===== src/rtl/range_sched.sv =====
// range_sched: round-robin scheduler that shares one range-finder datapath
// among NREQ sample-burst requesters. One burst is granted at a time. The
// block sequences go/finish/data to the datapath, captures the range it
// returns, and presents that range with the requester id on a valid/ready
// result port.
// Optional feature: define RANGE_SCHED_TIMEOUT_EN to end a stalled burst
// after TMO consecutive bubble cycles. That build adds the TMO parameter and
// the res_tmo output.
module range_sched #(
  parameter int WIDTH = 16,
  parameter int NREQ  = 4,
  parameter int IDW   = 2
`ifdef RANGE_SCHED_TIMEOUT_EN
  , parameter int TMO = 15
`endif
) (
  input  logic                  clock,
  input  logic                  reset,
  input  logic [NREQ-1:0]       req_valid,
  input  logic [NREQ-1:0]       req_last,
  input  logic [NREQ*WIDTH-1:0] req_data,
  output logic [NREQ-1:0]       req_ready,
  output logic                  rf_go,
  output logic                  rf_finish,
  output logic [WIDTH-1:0]      rf_data,
  input  logic [WIDTH-1:0]      rf_range,
  input  logic                  rf_error,
  output logic                  res_valid,
  input  logic                  res_ready,
  output logic [IDW-1:0]        res_id,
  output logic [WIDTH-1:0]      res_range,
  output logic                  busy,
  output logic                  err_sticky
`ifdef RANGE_SCHED_TIMEOUT_EN
  , output logic                res_tmo
`endif
);

  typedef enum logic [2:0] {
    IDLE, ARM, PRIME, STREAM, DRAIN, CAPT, RESULT
  } stateT;

  stateT            state_q;
  logic [IDW-1:0]   rrPtr_q;
  logic [IDW-1:0]   grant_q;
  logic             lastFlag_q;
  logic             rfGo_q;
  logic             rfFinish_q;
  logic [WIDTH-1:0] rfData_q;
  logic             resValid_q;
  logic [IDW-1:0]   resId_q;
  logic [WIDTH-1:0] resRange_q;
  logic             busy_q;
  logic             errSticky_q;

  logic [IDW-1:0]   grantIdx;
  logic [IDW-1:0]   scanIdx;
  logic             grantFound;
  logic [WIDTH-1:0] beatData;
  logic             beatValid;
  logic             beatLast;
  logic             accept;

`ifdef RANGE_SCHED_TIMEOUT_EN
  localparam int TCW = $clog2(TMO + 1);
  logic [TCW-1:0] bubbleCnt_q;
  logic           tmoHit_q;
  logic           resTmo_q;
  assign res_tmo = resTmo_q;
`endif

  // Round-robin search: first requester with a valid beat after the pointer, wrapping.
  always_comb begin
    grantIdx   = '0;
    scanIdx    = '0;
    grantFound = 1'b0;
    for (int k = 1; k <= NREQ; k++) begin
      scanIdx = IDW'((int'(rrPtr_q) + k) % NREQ);
      if (!grantFound && req_valid[scanIdx]) begin
        grantFound = 1'b1;
        grantIdx   = scanIdx;
      end
    end
  end

  // Select the granted requester's sample lane.
  always_comb begin
    beatData = '0;
    for (int i = 0; i < NREQ; i++) begin
      if (grant_q == IDW'(i)) beatData = req_data[i*WIDTH +: WIDTH];
    end
  end

  assign beatValid = req_valid[grant_q];
  assign beatLast  = req_last[grant_q];
  assign accept    = beatValid && (state_q == ARM || state_q == STREAM);

  // Ready comes straight from the registered state, so the granted requester sees it in the same cycle.
  always_comb begin
    req_ready = '0;
    if (state_q == ARM || state_q == STREAM) req_ready[grant_q] = 1'b1;
  end

  // Scheduler FSM with all datapath and result outputs registered.
  always_ff @(posedge clock or posedge reset) begin
    if (reset) begin
      state_q     <= IDLE;
      rrPtr_q     <= IDW'(NREQ - 1);
      grant_q     <= '0;
      lastFlag_q  <= 1'b0;
      rfGo_q      <= 1'b0;
      rfFinish_q  <= 1'b0;
      rfData_q    <= '0;
      resValid_q  <= 1'b0;
      resId_q     <= '0;
      resRange_q  <= '0;
      busy_q      <= 1'b0;
      errSticky_q <= 1'b0;
`ifdef RANGE_SCHED_TIMEOUT_EN
      bubbleCnt_q <= '0;
      tmoHit_q    <= 1'b0;
      resTmo_q    <= 1'b0;
`endif
    end else begin
      errSticky_q <= errSticky_q | rf_error;
      case (state_q)
        IDLE: begin
          if (grantFound) begin
            grant_q <= grantIdx;
            busy_q  <= 1'b1;
            state_q <= ARM;
`ifdef RANGE_SCHED_TIMEOUT_EN
            bubbleCnt_q <= '0;
            tmoHit_q    <= 1'b0;
`endif
          end
        end
        ARM: begin
          if (accept) begin
            rfGo_q     <= 1'b1;
            rfData_q   <= beatData;
            lastFlag_q <= beatLast;
            state_q    <= PRIME;
          end
        end
        PRIME: begin
          rfGo_q <= 1'b0;
          if (lastFlag_q) begin
            rfFinish_q <= 1'b1;
            state_q    <= DRAIN;
          end else begin
            state_q <= STREAM;
          end
        end
        STREAM: begin
          if (accept) begin
            rfData_q <= beatData;
`ifdef RANGE_SCHED_TIMEOUT_EN
            bubbleCnt_q <= '0;
`endif
            if (beatLast) begin
              rfFinish_q <= 1'b1;
              state_q    <= DRAIN;
            end
          end
`ifdef RANGE_SCHED_TIMEOUT_EN
          else if (bubbleCnt_q == TCW'(TMO - 1)) begin
            rfFinish_q  <= 1'b1;
            tmoHit_q    <= 1'b1;
            bubbleCnt_q <= '0;
            state_q     <= DRAIN;
          end else begin
            bubbleCnt_q <= bubbleCnt_q + 1'b1;
          end
`endif
        end
        DRAIN: begin
          rfFinish_q <= 1'b0;
          state_q    <= CAPT;
        end
        CAPT: begin
          resRange_q <= rf_range;
          resId_q    <= grant_q;
          resValid_q <= 1'b1;
`ifdef RANGE_SCHED_TIMEOUT_EN
          resTmo_q   <= tmoHit_q;
`endif
          state_q    <= RESULT;
        end
        RESULT: begin
          if (res_ready) begin
            resValid_q <= 1'b0;
            rrPtr_q    <= grant_q;
            busy_q     <= 1'b0;
`ifdef RANGE_SCHED_TIMEOUT_EN
            resTmo_q   <= 1'b0;
`endif
            state_q    <= IDLE;
          end
        end
        default: state_q <= IDLE;
      endcase
    end
  end

  assign rf_go      = rfGo_q;
  assign rf_finish  = rfFinish_q;
  assign rf_data    = rfData_q;
  assign res_valid  = resValid_q;
  assign res_id     = resId_q;
  assign res_range  = resRange_q;
  assign busy       = busy_q;
  assign err_sticky = errSticky_q;

endmodule


===== config.mk =====
export PLATFORM = asap7
export DESIGN_NAME = range_sched
export DESIGN_NICKNAME = d
export VERILOG_FILES = /design/src/rtl/range_sched.sv
export SDC_FILE = /design/constraint.sdc
export NUM_CORES = 1
export LEC_CHECK = 0
export BUFFER_PORTS_ARGS = -buffer_cell BUFx4_ASAP7_75t_R
export CAP_MARGIN = 20
export CORE_UTILIZATION = 39
export CORNER = WC
export DETAILED_ROUTE_END_ITERATION = 8
export PLACE_DENSITY = 0.67
export SLEW_MARGIN = 20
export SYNTH_ARGS = -nofsm -noshare
export SYNTH_HDL_FRONTEND = slang
export SYNTH_SLANG_ARGS = --single-unit

===== constraint.sdc =====
# times in ps, capacitances in fF
create_clock -name clock -period 420 [get_ports clock]
set_clock_uncertainty 20 [all_clocks]
set_input_delay 21 -clock clock [delete_from_list [all_inputs] [get_ports clock]]
set_output_delay 21 -clock clock [all_outputs]
set_load 5 [all_outputs]

==> results.cfg, run 1 <==
[die]
initial_utilization = 0.3955
fp.coreArea_um2 = 111.5
dieArea_um2 = 159.5
num_io_pins = 135
die_x_um = 12.63
rows = 39
fp.dieH_um = 12.63

[critical_path]
start_kind = register
critPathCaptureType = register
worstPathCellList = BUFx6f, BUFx12f, OA211x2, NOR2x2, NAND2x2, BUFx6f, AOI211x1, AO21x2
max_stage_delay_ps = 113
crit_type = register to register
cp_slowest_cell = DFFASRHQNx1
cp.arrival_ps = 474
crit_required_ps = 464
path_max_fanout = 8
crit_top_cell = BUFx6f

[synthesis]
ys_seq_elements = 47
async_flop_share = 1.000
synth_area_um2 = 44.08
netlist.area_leader.share = 0.4042
yosysWarnings = 1
yosysUniqueCellTypes = 27
synth-seq-area-share = 0.4042
synth_flop_cell = DFFASRHQNx1
yosys.area.top_type = DFFASRHQNx1
synth.area.top_cells = DFFASRHQNx1 (40%), NAND2x1 (8.7%), INVx1 (6.8%)
netlist_instances = 341
syn_area_per_cell_um2 = 0.1293

[placed_design]
portBuffers = 134
gp_congestion = 0.5500
dp_hpwl_um = 828.1
preCtsSetupSlack_ps = 1.605

[power_and_ir_drop]
pwr-share-clk = 0.064
swShare = 0.4167
p_comb_frac = 0.690
pwr-share-seq = 0.246
ir_drop_mv = 6.187
netSwitchingPower_uw = 358.1
power.density_nw_per_um2 = 11740
internal_power_uw = 500.5
leakage_uw = 0.7997

[timing]
final.setup.worst_slack_ps = -10.48
finalCritPeriodShare = 1.025
drv_slew = 0
setup_viol = 16
rsz0062_at_grt = true
finalSetupTns_ps = -87.45
fin_crit_ps = 430.5
worst-slew-pin-transition_ps = 122.6
timing.slew.headroom = 0.6170
max_freq_ghz = 2.323
finalHoldViolCount = 0

[route]
routedWlPerCell_um = 1.720
via_count = 4242
first_pass_iters = 4
drc_errors = 0
ant_nets = 0
first_iter_violations = 49
drt-total-wl_um = 1259
via_per_inst = 5.795

[cells_and_area]
nets = 745
layout_common_cells = BUFx2 (136), BUFx4 (132), INVx1 (68)
syn2layout_area_growth_pct = 66.09
drive_gt1_frac = 0.5703
final_common_cell = BUFx2
antennaDiodeCount = 0

[grt]
grt_max_degree = 38
grt_overflow = 0
grt_pass1_vias = 4191
grt_usage = 0.09463
grt_pass1_wl_um = 1976

[cts]
root_buffer = BUFx2
cts_sinks = 47
cts_made_buffers = 5
clockBufferDepth = 2
clock_latency_ps = 87
cts_tree = built
cts.reportedPaths.clkPinSlew_ps = 72
htree_levels = 2

[outcome]
status = finished with violations
violations = negative setup slack

[hold_path]
min_path_type = input port to register

[run]
drv_cap = 0
-- area by class of cell --
cell class,count,area [µm²]
repair buffers,280,25.65
fillers,578,38.24
inverters,71,3.412
multi-input cells,201,21.26
clock inverters,2,0.1750
well taps,78,2.274
clock buffers,6,0.5686
tie cells,47,2.056
flip-flops and latches,47,17.82
-- kinds of logic after synthesis --
family	count (synthesis)	share of synthesized area
AND/OR/NAND/NOR	83	0.1694
flip-flops	47	0.4042
buffers and inverters	92	0.1141
other	1	0.0009924
AO/OA/AOI/OAI	118	0.3113
-- path summary, 6_finish.rpt --
path	from	to	slack [ps]	cells after the start
max in group asynchronous	reset	res_range[14]	233	7
min reg2reg	busy	busy	61	1
max	grant_q[0]	rf_data[13]	-10	8
min	req_data[2]	rf_data[2]	5	5
min in group asynchronous	reset	rrPtr_q[0]	34	6
max reg2reg	grant_q[0]	rf_data[13]	-10	8
-- what timing repair did --
action                     CTS  global route
setup endpoints to repair   21            34
setup buffers                6             1
pin swaps                   10             6
resized for setup           19             8
hold buffers               101            13
hold endpoints to repair    53            13
gates cloned                 3             2
-- registers in the layout (all words and copies together) (netlist names), 2 cells and up --
register / cells
state_q: 3
res_id: 2
grant_q: 2
rf_data: 16
res_range: 16
rrPtr_q: 2
-- per-stage QoR --
| step | area, µm² | hold WS (ps) | total power, µW | instances | utilization |
|---|---|---|---|---|---|
| floorplan | 46.09 | 15.31 | 605.6 | 387 | - |
| global placement | 62.21 | 47.97 | 732.8 | 599 | 0.5582 |
| detailed placement | 62.21 | 47.94 | 738.0 | 599 | 0.5582 |
| CTS | 71.57 | 1.062 | 849.2 | 716 | 0.6422 |
| global route | 73.21 | 0.4417 | 893.1 | 732 | 0.6569 |
| finish | 73.21 | 4.508 | 859.4 | 732 | 0.6569 |
-- synthesized netlist by cell type, types with 2 or more instances --
cell          n
OAI21x1      20
OR4x1         2
AND4x1        4
NOR2x1        3
OA21x2       27
BUFx3         2
OR3x1         3
AO21x1       20
AO21x2       11
INVx2         2
NAND2x1      44
AND2x2        3
INVx1        69
OR2x2        17
DFFASRHQNx1  47
OA211x2      20
AND3x1        5
AOI211x1     17
BUFx2        14
BUFx6f        4
-- layer usage --
layer  wire length, µm  GRT usage  vias up
M5                  40    0.02319        0
M4                 136    0.04563       57
M1                   -          -     1684
M2                 473     0.2021     2243
M3                 608     0.1921      258
M6                   0          0        0
M7                   0          0        -
-- critical path: cells and delay by family, from the launching register on --
family / cells / cell delay [ps]
AOI/OAI and AO/OA: 3 / 112
buffers and inverters: 3 / 107
and+or+nand+nor: 2 / 50
DFF: 1 / 113
-- power groups by stage --
stage | clock network, µW | registers (µW) | logic [µW]
global placement | 0 | 214 | 519
CTS | 56.0 | 211 | 582
detailed placement | 0 | 215 | 523
global route | 59.0 | 215 | 620
floorplan | 0 | 212 | 393
finish | 55.2 | 211 | 593
Power figures use the tool's default switching activity.
==> inputs of run 2 (changes only) <==
==> constraint.sdc (replaced) <==
# times in ps, capacitances in fF
create_clock -name clock -period 430 [get_ports clock]
set_clock_uncertainty 20 [all_clocks]
set_input_delay 21.5 -clock clock [delete_from_list [all_inputs] [get_ports clock]]
set_output_delay 21.5 -clock clock [all_outputs]
set_load 5 [all_outputs]
==> run 2 against run 1 <==
  * The run still ends with negative setup slack unresolved
  * Via count decreased by 1.4%
  * Combinational power decreased by 3.7%
  * Clock power shrank 17%
  * Die area stayed put
  * Fmax shrank 1.0%
  * Critical path type unchanged
  * Largest power group unchanged
  * Highest routed layer unchanged
==> results.cfg, run 2 (synthesized netlist as in run 1, its figures left out) <==
[cts]
cts_tree = built
htree_levels = 2
clockBufferDepth = 2
clock_latency_ps = 89
cts_made_buffers = 5
root_buffer = BUFx2
cts.reportedPaths.clkPinSlew_ps = 72
cts_sinks = 47

[die]
die_x_um = 12.63
num_io_pins = 135
fp.coreArea_um2 = 111.5
initial_utilization = 0.3955
fp.dieH_um = 12.63
dieArea_um2 = 159.5
rows = 39

[grt]
grt_pass1_wl_um = 1886
grt_pass1_vias = 4006
grt_usage = 0.08986
grt_max_degree = 38
grt_overflow = 0

[power_and_ir_drop]
leakage_uw = 0.7872
ir_drop_mv = 5.826
total_power_uw = 823.2
power.density_nw_per_um2 = 11370

[route]
drt-total-wl_um = 1198
first_iter_violations = 61
first_pass_iters = 4
routedWlPerCell_um = 1.650
ant_nets = 0
via_count = 4181
via_per_inst = 5.759
drc_errors = 0

[placed_design]
preCtsSetupSlack_ps = 6.255
placedInstanceArea_um2 = 62.14
gp_congestion = 0.5509
portBuffers = 134
dp_hpwl_um = 828.5

[critical_path]
start_kind = register
path_max_fanout = 8
max_stage_delay_ps = 115
reg2reg_depth = 8
cp.arrival_ps = 476
crit_type = register to register
worstPathCellList = BUFx6f, BUFx12f, OA211x2, NOR2x2, NAND2x2, BUFx6f, AOI211x1, AO21x2
critPathCaptureType = register
cp_slowest_cell = DFFASRHQNx1
crit_required_ps = 471
timing.reg2reg.setup_slack_ps = -5
r2r_start = grant_q[0]
crit_top_cell = BUFx6f
r2r_end = rf_data[0]

[outcome]
status = finished with violations
violations = negative setup slack

[timing]
finalHoldViolCount = 0
worst-slew-pin-transition_ps = 118.6
final.setup.worst_slack_ps = -4.885
setup_viol = 12
timing.slew.headroom = 0.6294
drv_slew = 0
finalCritPeriodShare = 1.011
fin_crit_ps = 434.9
rsz0062_at_grt = true
max_freq_ghz = 2.299

[hold_path]
hp-start = req_data[32]
hold_path_end = rf_data[0]
min_path_cells = 5
min_path_type = input port to register

[cells_and_area]
syn2layout_area_growth_pct = 64.24
final_area_um2 = 72.39
antennaDiodeCount = 0
nets = 739
layout_common_cells = BUFx2 (132), BUFx4 (132), INVx1 (67)
drive_gt1_frac = 0.5679

[run]
drv_cap = 0
-- run 2: worst max-delay path by stage --
| stage | startpoint | endpoint | slack (ps) | cells after the start |
|---|---|---|---|---|
| finish | grant_q[0] | rf_data[0] | -5 | 8 |
| detailed placement | grant_q[0] | rf_data[15] | 6 | 7 |
| global placement | grant_q[0] | rf_data[15] | 13 | 7 |
| floorplan | grant_q[0] | state_q[0] | 28 | 7 |
| global route | grant_q[0] | rf_data[0] | -20 | 8 |
| CTS | grant_q[0] | rf_data[13] | -2 | 8 |
-- run 2: repair_timing --
| item | 4_1_cts | 5_1_grt |
|---|---|---|
| gates cloned | 3 | 2 |
| resized for setup | 13 | 9 |
| setup buffers | 8 | 4 |
| endpoints found under the hold margin | 45 | 24 |
| endpoints found under the setup margin | 8 | 25 |
| pin swaps | 6 | 12 |
| hold buffers | 73 | 31 |
-- run 2: where the power goes --
group          switching, µW  leakage (µW)  internal (µW)
clock network           33.0       0.00778           12.8
logic                    282         0.661            288
registers               29.1         0.119            177
-- run 2: cell type report --
| class | count | area (µm²) |
|---|---|---|
| Clock buffer | 6 | 0.4374 |
| Clock inverter | 2 | 0.1458 |
| Fill cell | 577 | 39.06 |
| Inverter | 71 | 3.208 |
| Multi-Input combinational cell | 201 | 21.26 |
| Sequential cell | 47 | 17.82 |
| Tap cell | 78 | 2.274 |
| Tie cell | 47 | 2.056 |
| Timing Repair Buffer | 274 | 25.19 |
-- run 2: worst max-delay path, delay by kind of cell, from the launching register on --
kind / cells / cell delay [ps]
DFF: 1 / 115
buffers and inverters: 3 / 107
AOI/OAI and AO/OA: 3 / 111
and+or+nand+nor: 2 / 51
-- run 2: per-stage QoR --
step	TNS (ps)	hold WS (ps)	utilization	cells
finish	-28.60	5.187	0.6495	726
global route	-288.6	0.2911	0.6495	726
CTS	-5.873	0.05516	0.6247	690
detailed placement	0	40.61	0.5576	598
global placement	0	40.23	0.5576	598
floorplan	0	15.81	-	387
-- run 2: layer usage --
layer | vias to the layer above | track usage | wire length, µm
M1 | 1672 | - | -
M2 | 2154 | 0.2031 | 454
M3 | 301 | 0.1693 | 551
M4 | 54 | 0.04193 | 144
M5 | 0 | 0.02854 | 48
M6 | 0 | 0 | 0
M7 | - | 0 | 0
==> inputs of run 3 (changes only) <==
--- a/config.mk
+++ b/config.mk
@@ -11,6 +11,7 @@
 export CORNER = WC
 export DETAILED_ROUTE_END_ITERATION = 8
 export PLACE_DENSITY = 0.67
+export RECOVER_POWER = 25
 export SLEW_MARGIN = 20
 export SYNTH_ARGS = -nofsm -noshare
 export SYNTH_HDL_FRONTEND = slang
==> constraint.sdc (replaced) <==
# times in ps, capacitances in fF
create_clock -name clock -period 430 [get_ports clock]
set_clock_uncertainty 20 [all_clocks]
set_input_delay 43 -clock clock [delete_from_list [all_inputs] [get_ports clock]]
set_output_delay 43 -clock clock [all_outputs]
set_load 5 [all_outputs]
==> run 3 against run 2 <==
  * The flow still finishes with violations (negative setup slack)
  * Total power decreased by 4.1%
  * Final cell count shrank 9.0%
  * Sequential power is essentially flat
  * Count of clock-buffer cells in the layout is the same
  * Sequential cell count unchanged
  * Die area stayed put
  * Worst setup slack got worse by 5.5 ps
  * Critical path depth rose by 1
  * Highest routed layer unchanged
==> results.cfg, run 3 (synthesized netlist as in run 1, its figures left out) <==
[outcome]
status = finished with violations
violations = negative setup slack

[route]
ant_nets = 0
drt-total-wl_um = 1087
routedWlPerCell_um = 1.644
first_iter_violations = 33
wl_m2_um = 423
via_per_inst = 5.828
via_count = 3852
wl_m3_um = 488
first_pass_iters = 3
m4WireLength_um = 129
drc_errors = 0

[run]
drv_cap = 0

[grt]
grtUsagem4 = 0.04341
use_m2 = 0.1951
grt_pass1_vias = 3813
top_usage_layer = M2
m3_usage = 0.1631
grt_usage = 0.08655
grt_max_degree = 48
grt_pass1_wl_um = 1823
grt_overflow = 0

[critical_path]
path_max_fanout = 12
crit_required_ps = 471
start_kind = register
timing.reg2reg.setup_slack_ps = -10
r2r_end = rf_data[10]
critPathCaptureType = register
reg2reg_depth = 9
cp.arrival_ps = 481
r2r_start = grant_q[0]
crit_type = register to register

[cts]
clock_latency_ps = 85
cts_sinks = 47
clockBufferDepth = 2
cts_made_buffers = 5
cts_tree = built
cts.reportedPaths.clkPinSlew_ps = 66
htree_levels = 2
root_buffer = BUFx2

[timing]
finalSetupTns_ps = -93.31
drv_slew = 0
rsz0062_at_grt = true
max_freq_ghz = 2.271
setup_viol = 17
worst-slew-pin-transition_ps = 315.4
timing.slew.headroom = 0.01452
fin_hold_ws_ps = 3.558
final.setup.worst_slack_ps = -10.40
finalCritPeriodShare = 1.024
fin_crit_ps = 440.4
finalHoldViolCount = 0

[die]
fp.dieH_um = 12.63
rows = 39
initial_utilization = 0.3955
num_io_pins = 135
die_x_um = 12.63
dieArea_um2 = 159.5
fp.coreArea_um2 = 111.5

[placed_design]
portBuffers = 134
gp_congestion = 0.5456
dp_hpwl_um = 816.7

[cells_and_area]
drive_gt1_frac = 0.5197
fill_cells = 629
final_common_cell = BUFx4
syn2layout_area_growth_pct = 52.80
antennaDiodeCount = 0
layout_common_cells = BUFx4 (130), INVx1 (68), BUFx2 (65)
nets = 674

[power_and_ir_drop]
ir_drop_mv = 6.807
leakage_uw = 0.7164
power.density_nw_per_um2 = 11720

[hold_path]
min_path_type = input port to register
hold_path_end = rf_data[2]
min_path_cells = 4
hp-start = req_data[2]
[run 3: changes by cell type in the layout (fill, tap and decap cells not counted), sizes merged]
cell and delta:
BUF -65
[run 3: worst max-delay path, stage by stage (launching register included)]
cell	delay (ps)
DFFASRHQNx1	107
BUFx3	42
BUFx6f	28
NAND2x2	10
OA211x2	62
NOR2x2	23
NAND2x2	24
BUFx6f	39
AOI211x1	24
AO21x2	31
[run 3: power by group]
part,internal (µW),switching (µW),total (µW)
combinational,265,273,538
clock,12.8,32.5,45.3
sequential,177,28.5,206
[run 3: stage by stage]
step | total power (µW) | instance area, µm² | instances | utilization | setup slack, ps
2_1_floorplan | 591.5 | 46.09 | 387 | - | 25.64
3_3_place_gp | 716.0 | 62.14 | 598 | 0.5576 | 6.395
3_5_place_dp | 720.7 | 62.14 | 598 | 0.5576 | 2.756
4_1_cts | 790.8 | 66.82 | 656 | 0.5996 | -8.800
5_1_grt | 825.1 | 67.35 | 661 | 0.6043 | -25.51
6_report | 789.6 | 67.35 | 661 | 0.6043 | -10.40
[run 3: how the worst max path moves through the flow]
stage,from,slack (ps),cells after the start,end
finish,grant_q[0],-10,9,rf_data[10]
global route,grant_q[0],-26,5,req_ready[3]
CTS,grant_q[0],-9,5,req_ready[3]
detailed placement,grant_q[0],3,7,state_q[0]
global placement,grant_q[0],6,7,state_q[0]
floorplan,grant_q[0],26,5,req_ready[1]
[run 3: repair_timing]
| action | in CTS | in global routing |
|---|---|---|
| hold buffers | 41 | 4 |
| setup buffers | 8 | 1 |
| pin swaps | 12 | 4 |
| hold endpoints to repair | 68 | 4 |
| cloned | 1 | 0 |
| resized for setup | 16 | 8 |
| endpoints found under the setup margin | 7 | 26 |
[run 3: area by class of cell]
type / count / area [µm²] / share of cell area
Timing Repair Buffer: 209 / 20.14 / 0.2990
Tie cell: 47 / 2.056 / 0.03053
Multi-Input combinational cell: 201 / 21.32 / 0.3165
Clock inverter: 2 / 0.1458 / 0.002165
Inverter: 71 / 3.164 / 0.04698
Clock buffer: 6 / 0.4374 / 0.006495
Tap cell: 78 / 2.274 / 0.03377
Sequential cell: 47 / 17.82 / 0.2646
[run 3: routing by layer]
metal / up-vias / share of wire
M4: 55 / 0.12
M7: - / 0
M5: 0 / 0.040
M3: 254 / 0.45
M6: 0 / 0
M2: 2001 / 0.39
M1: 1542 / -
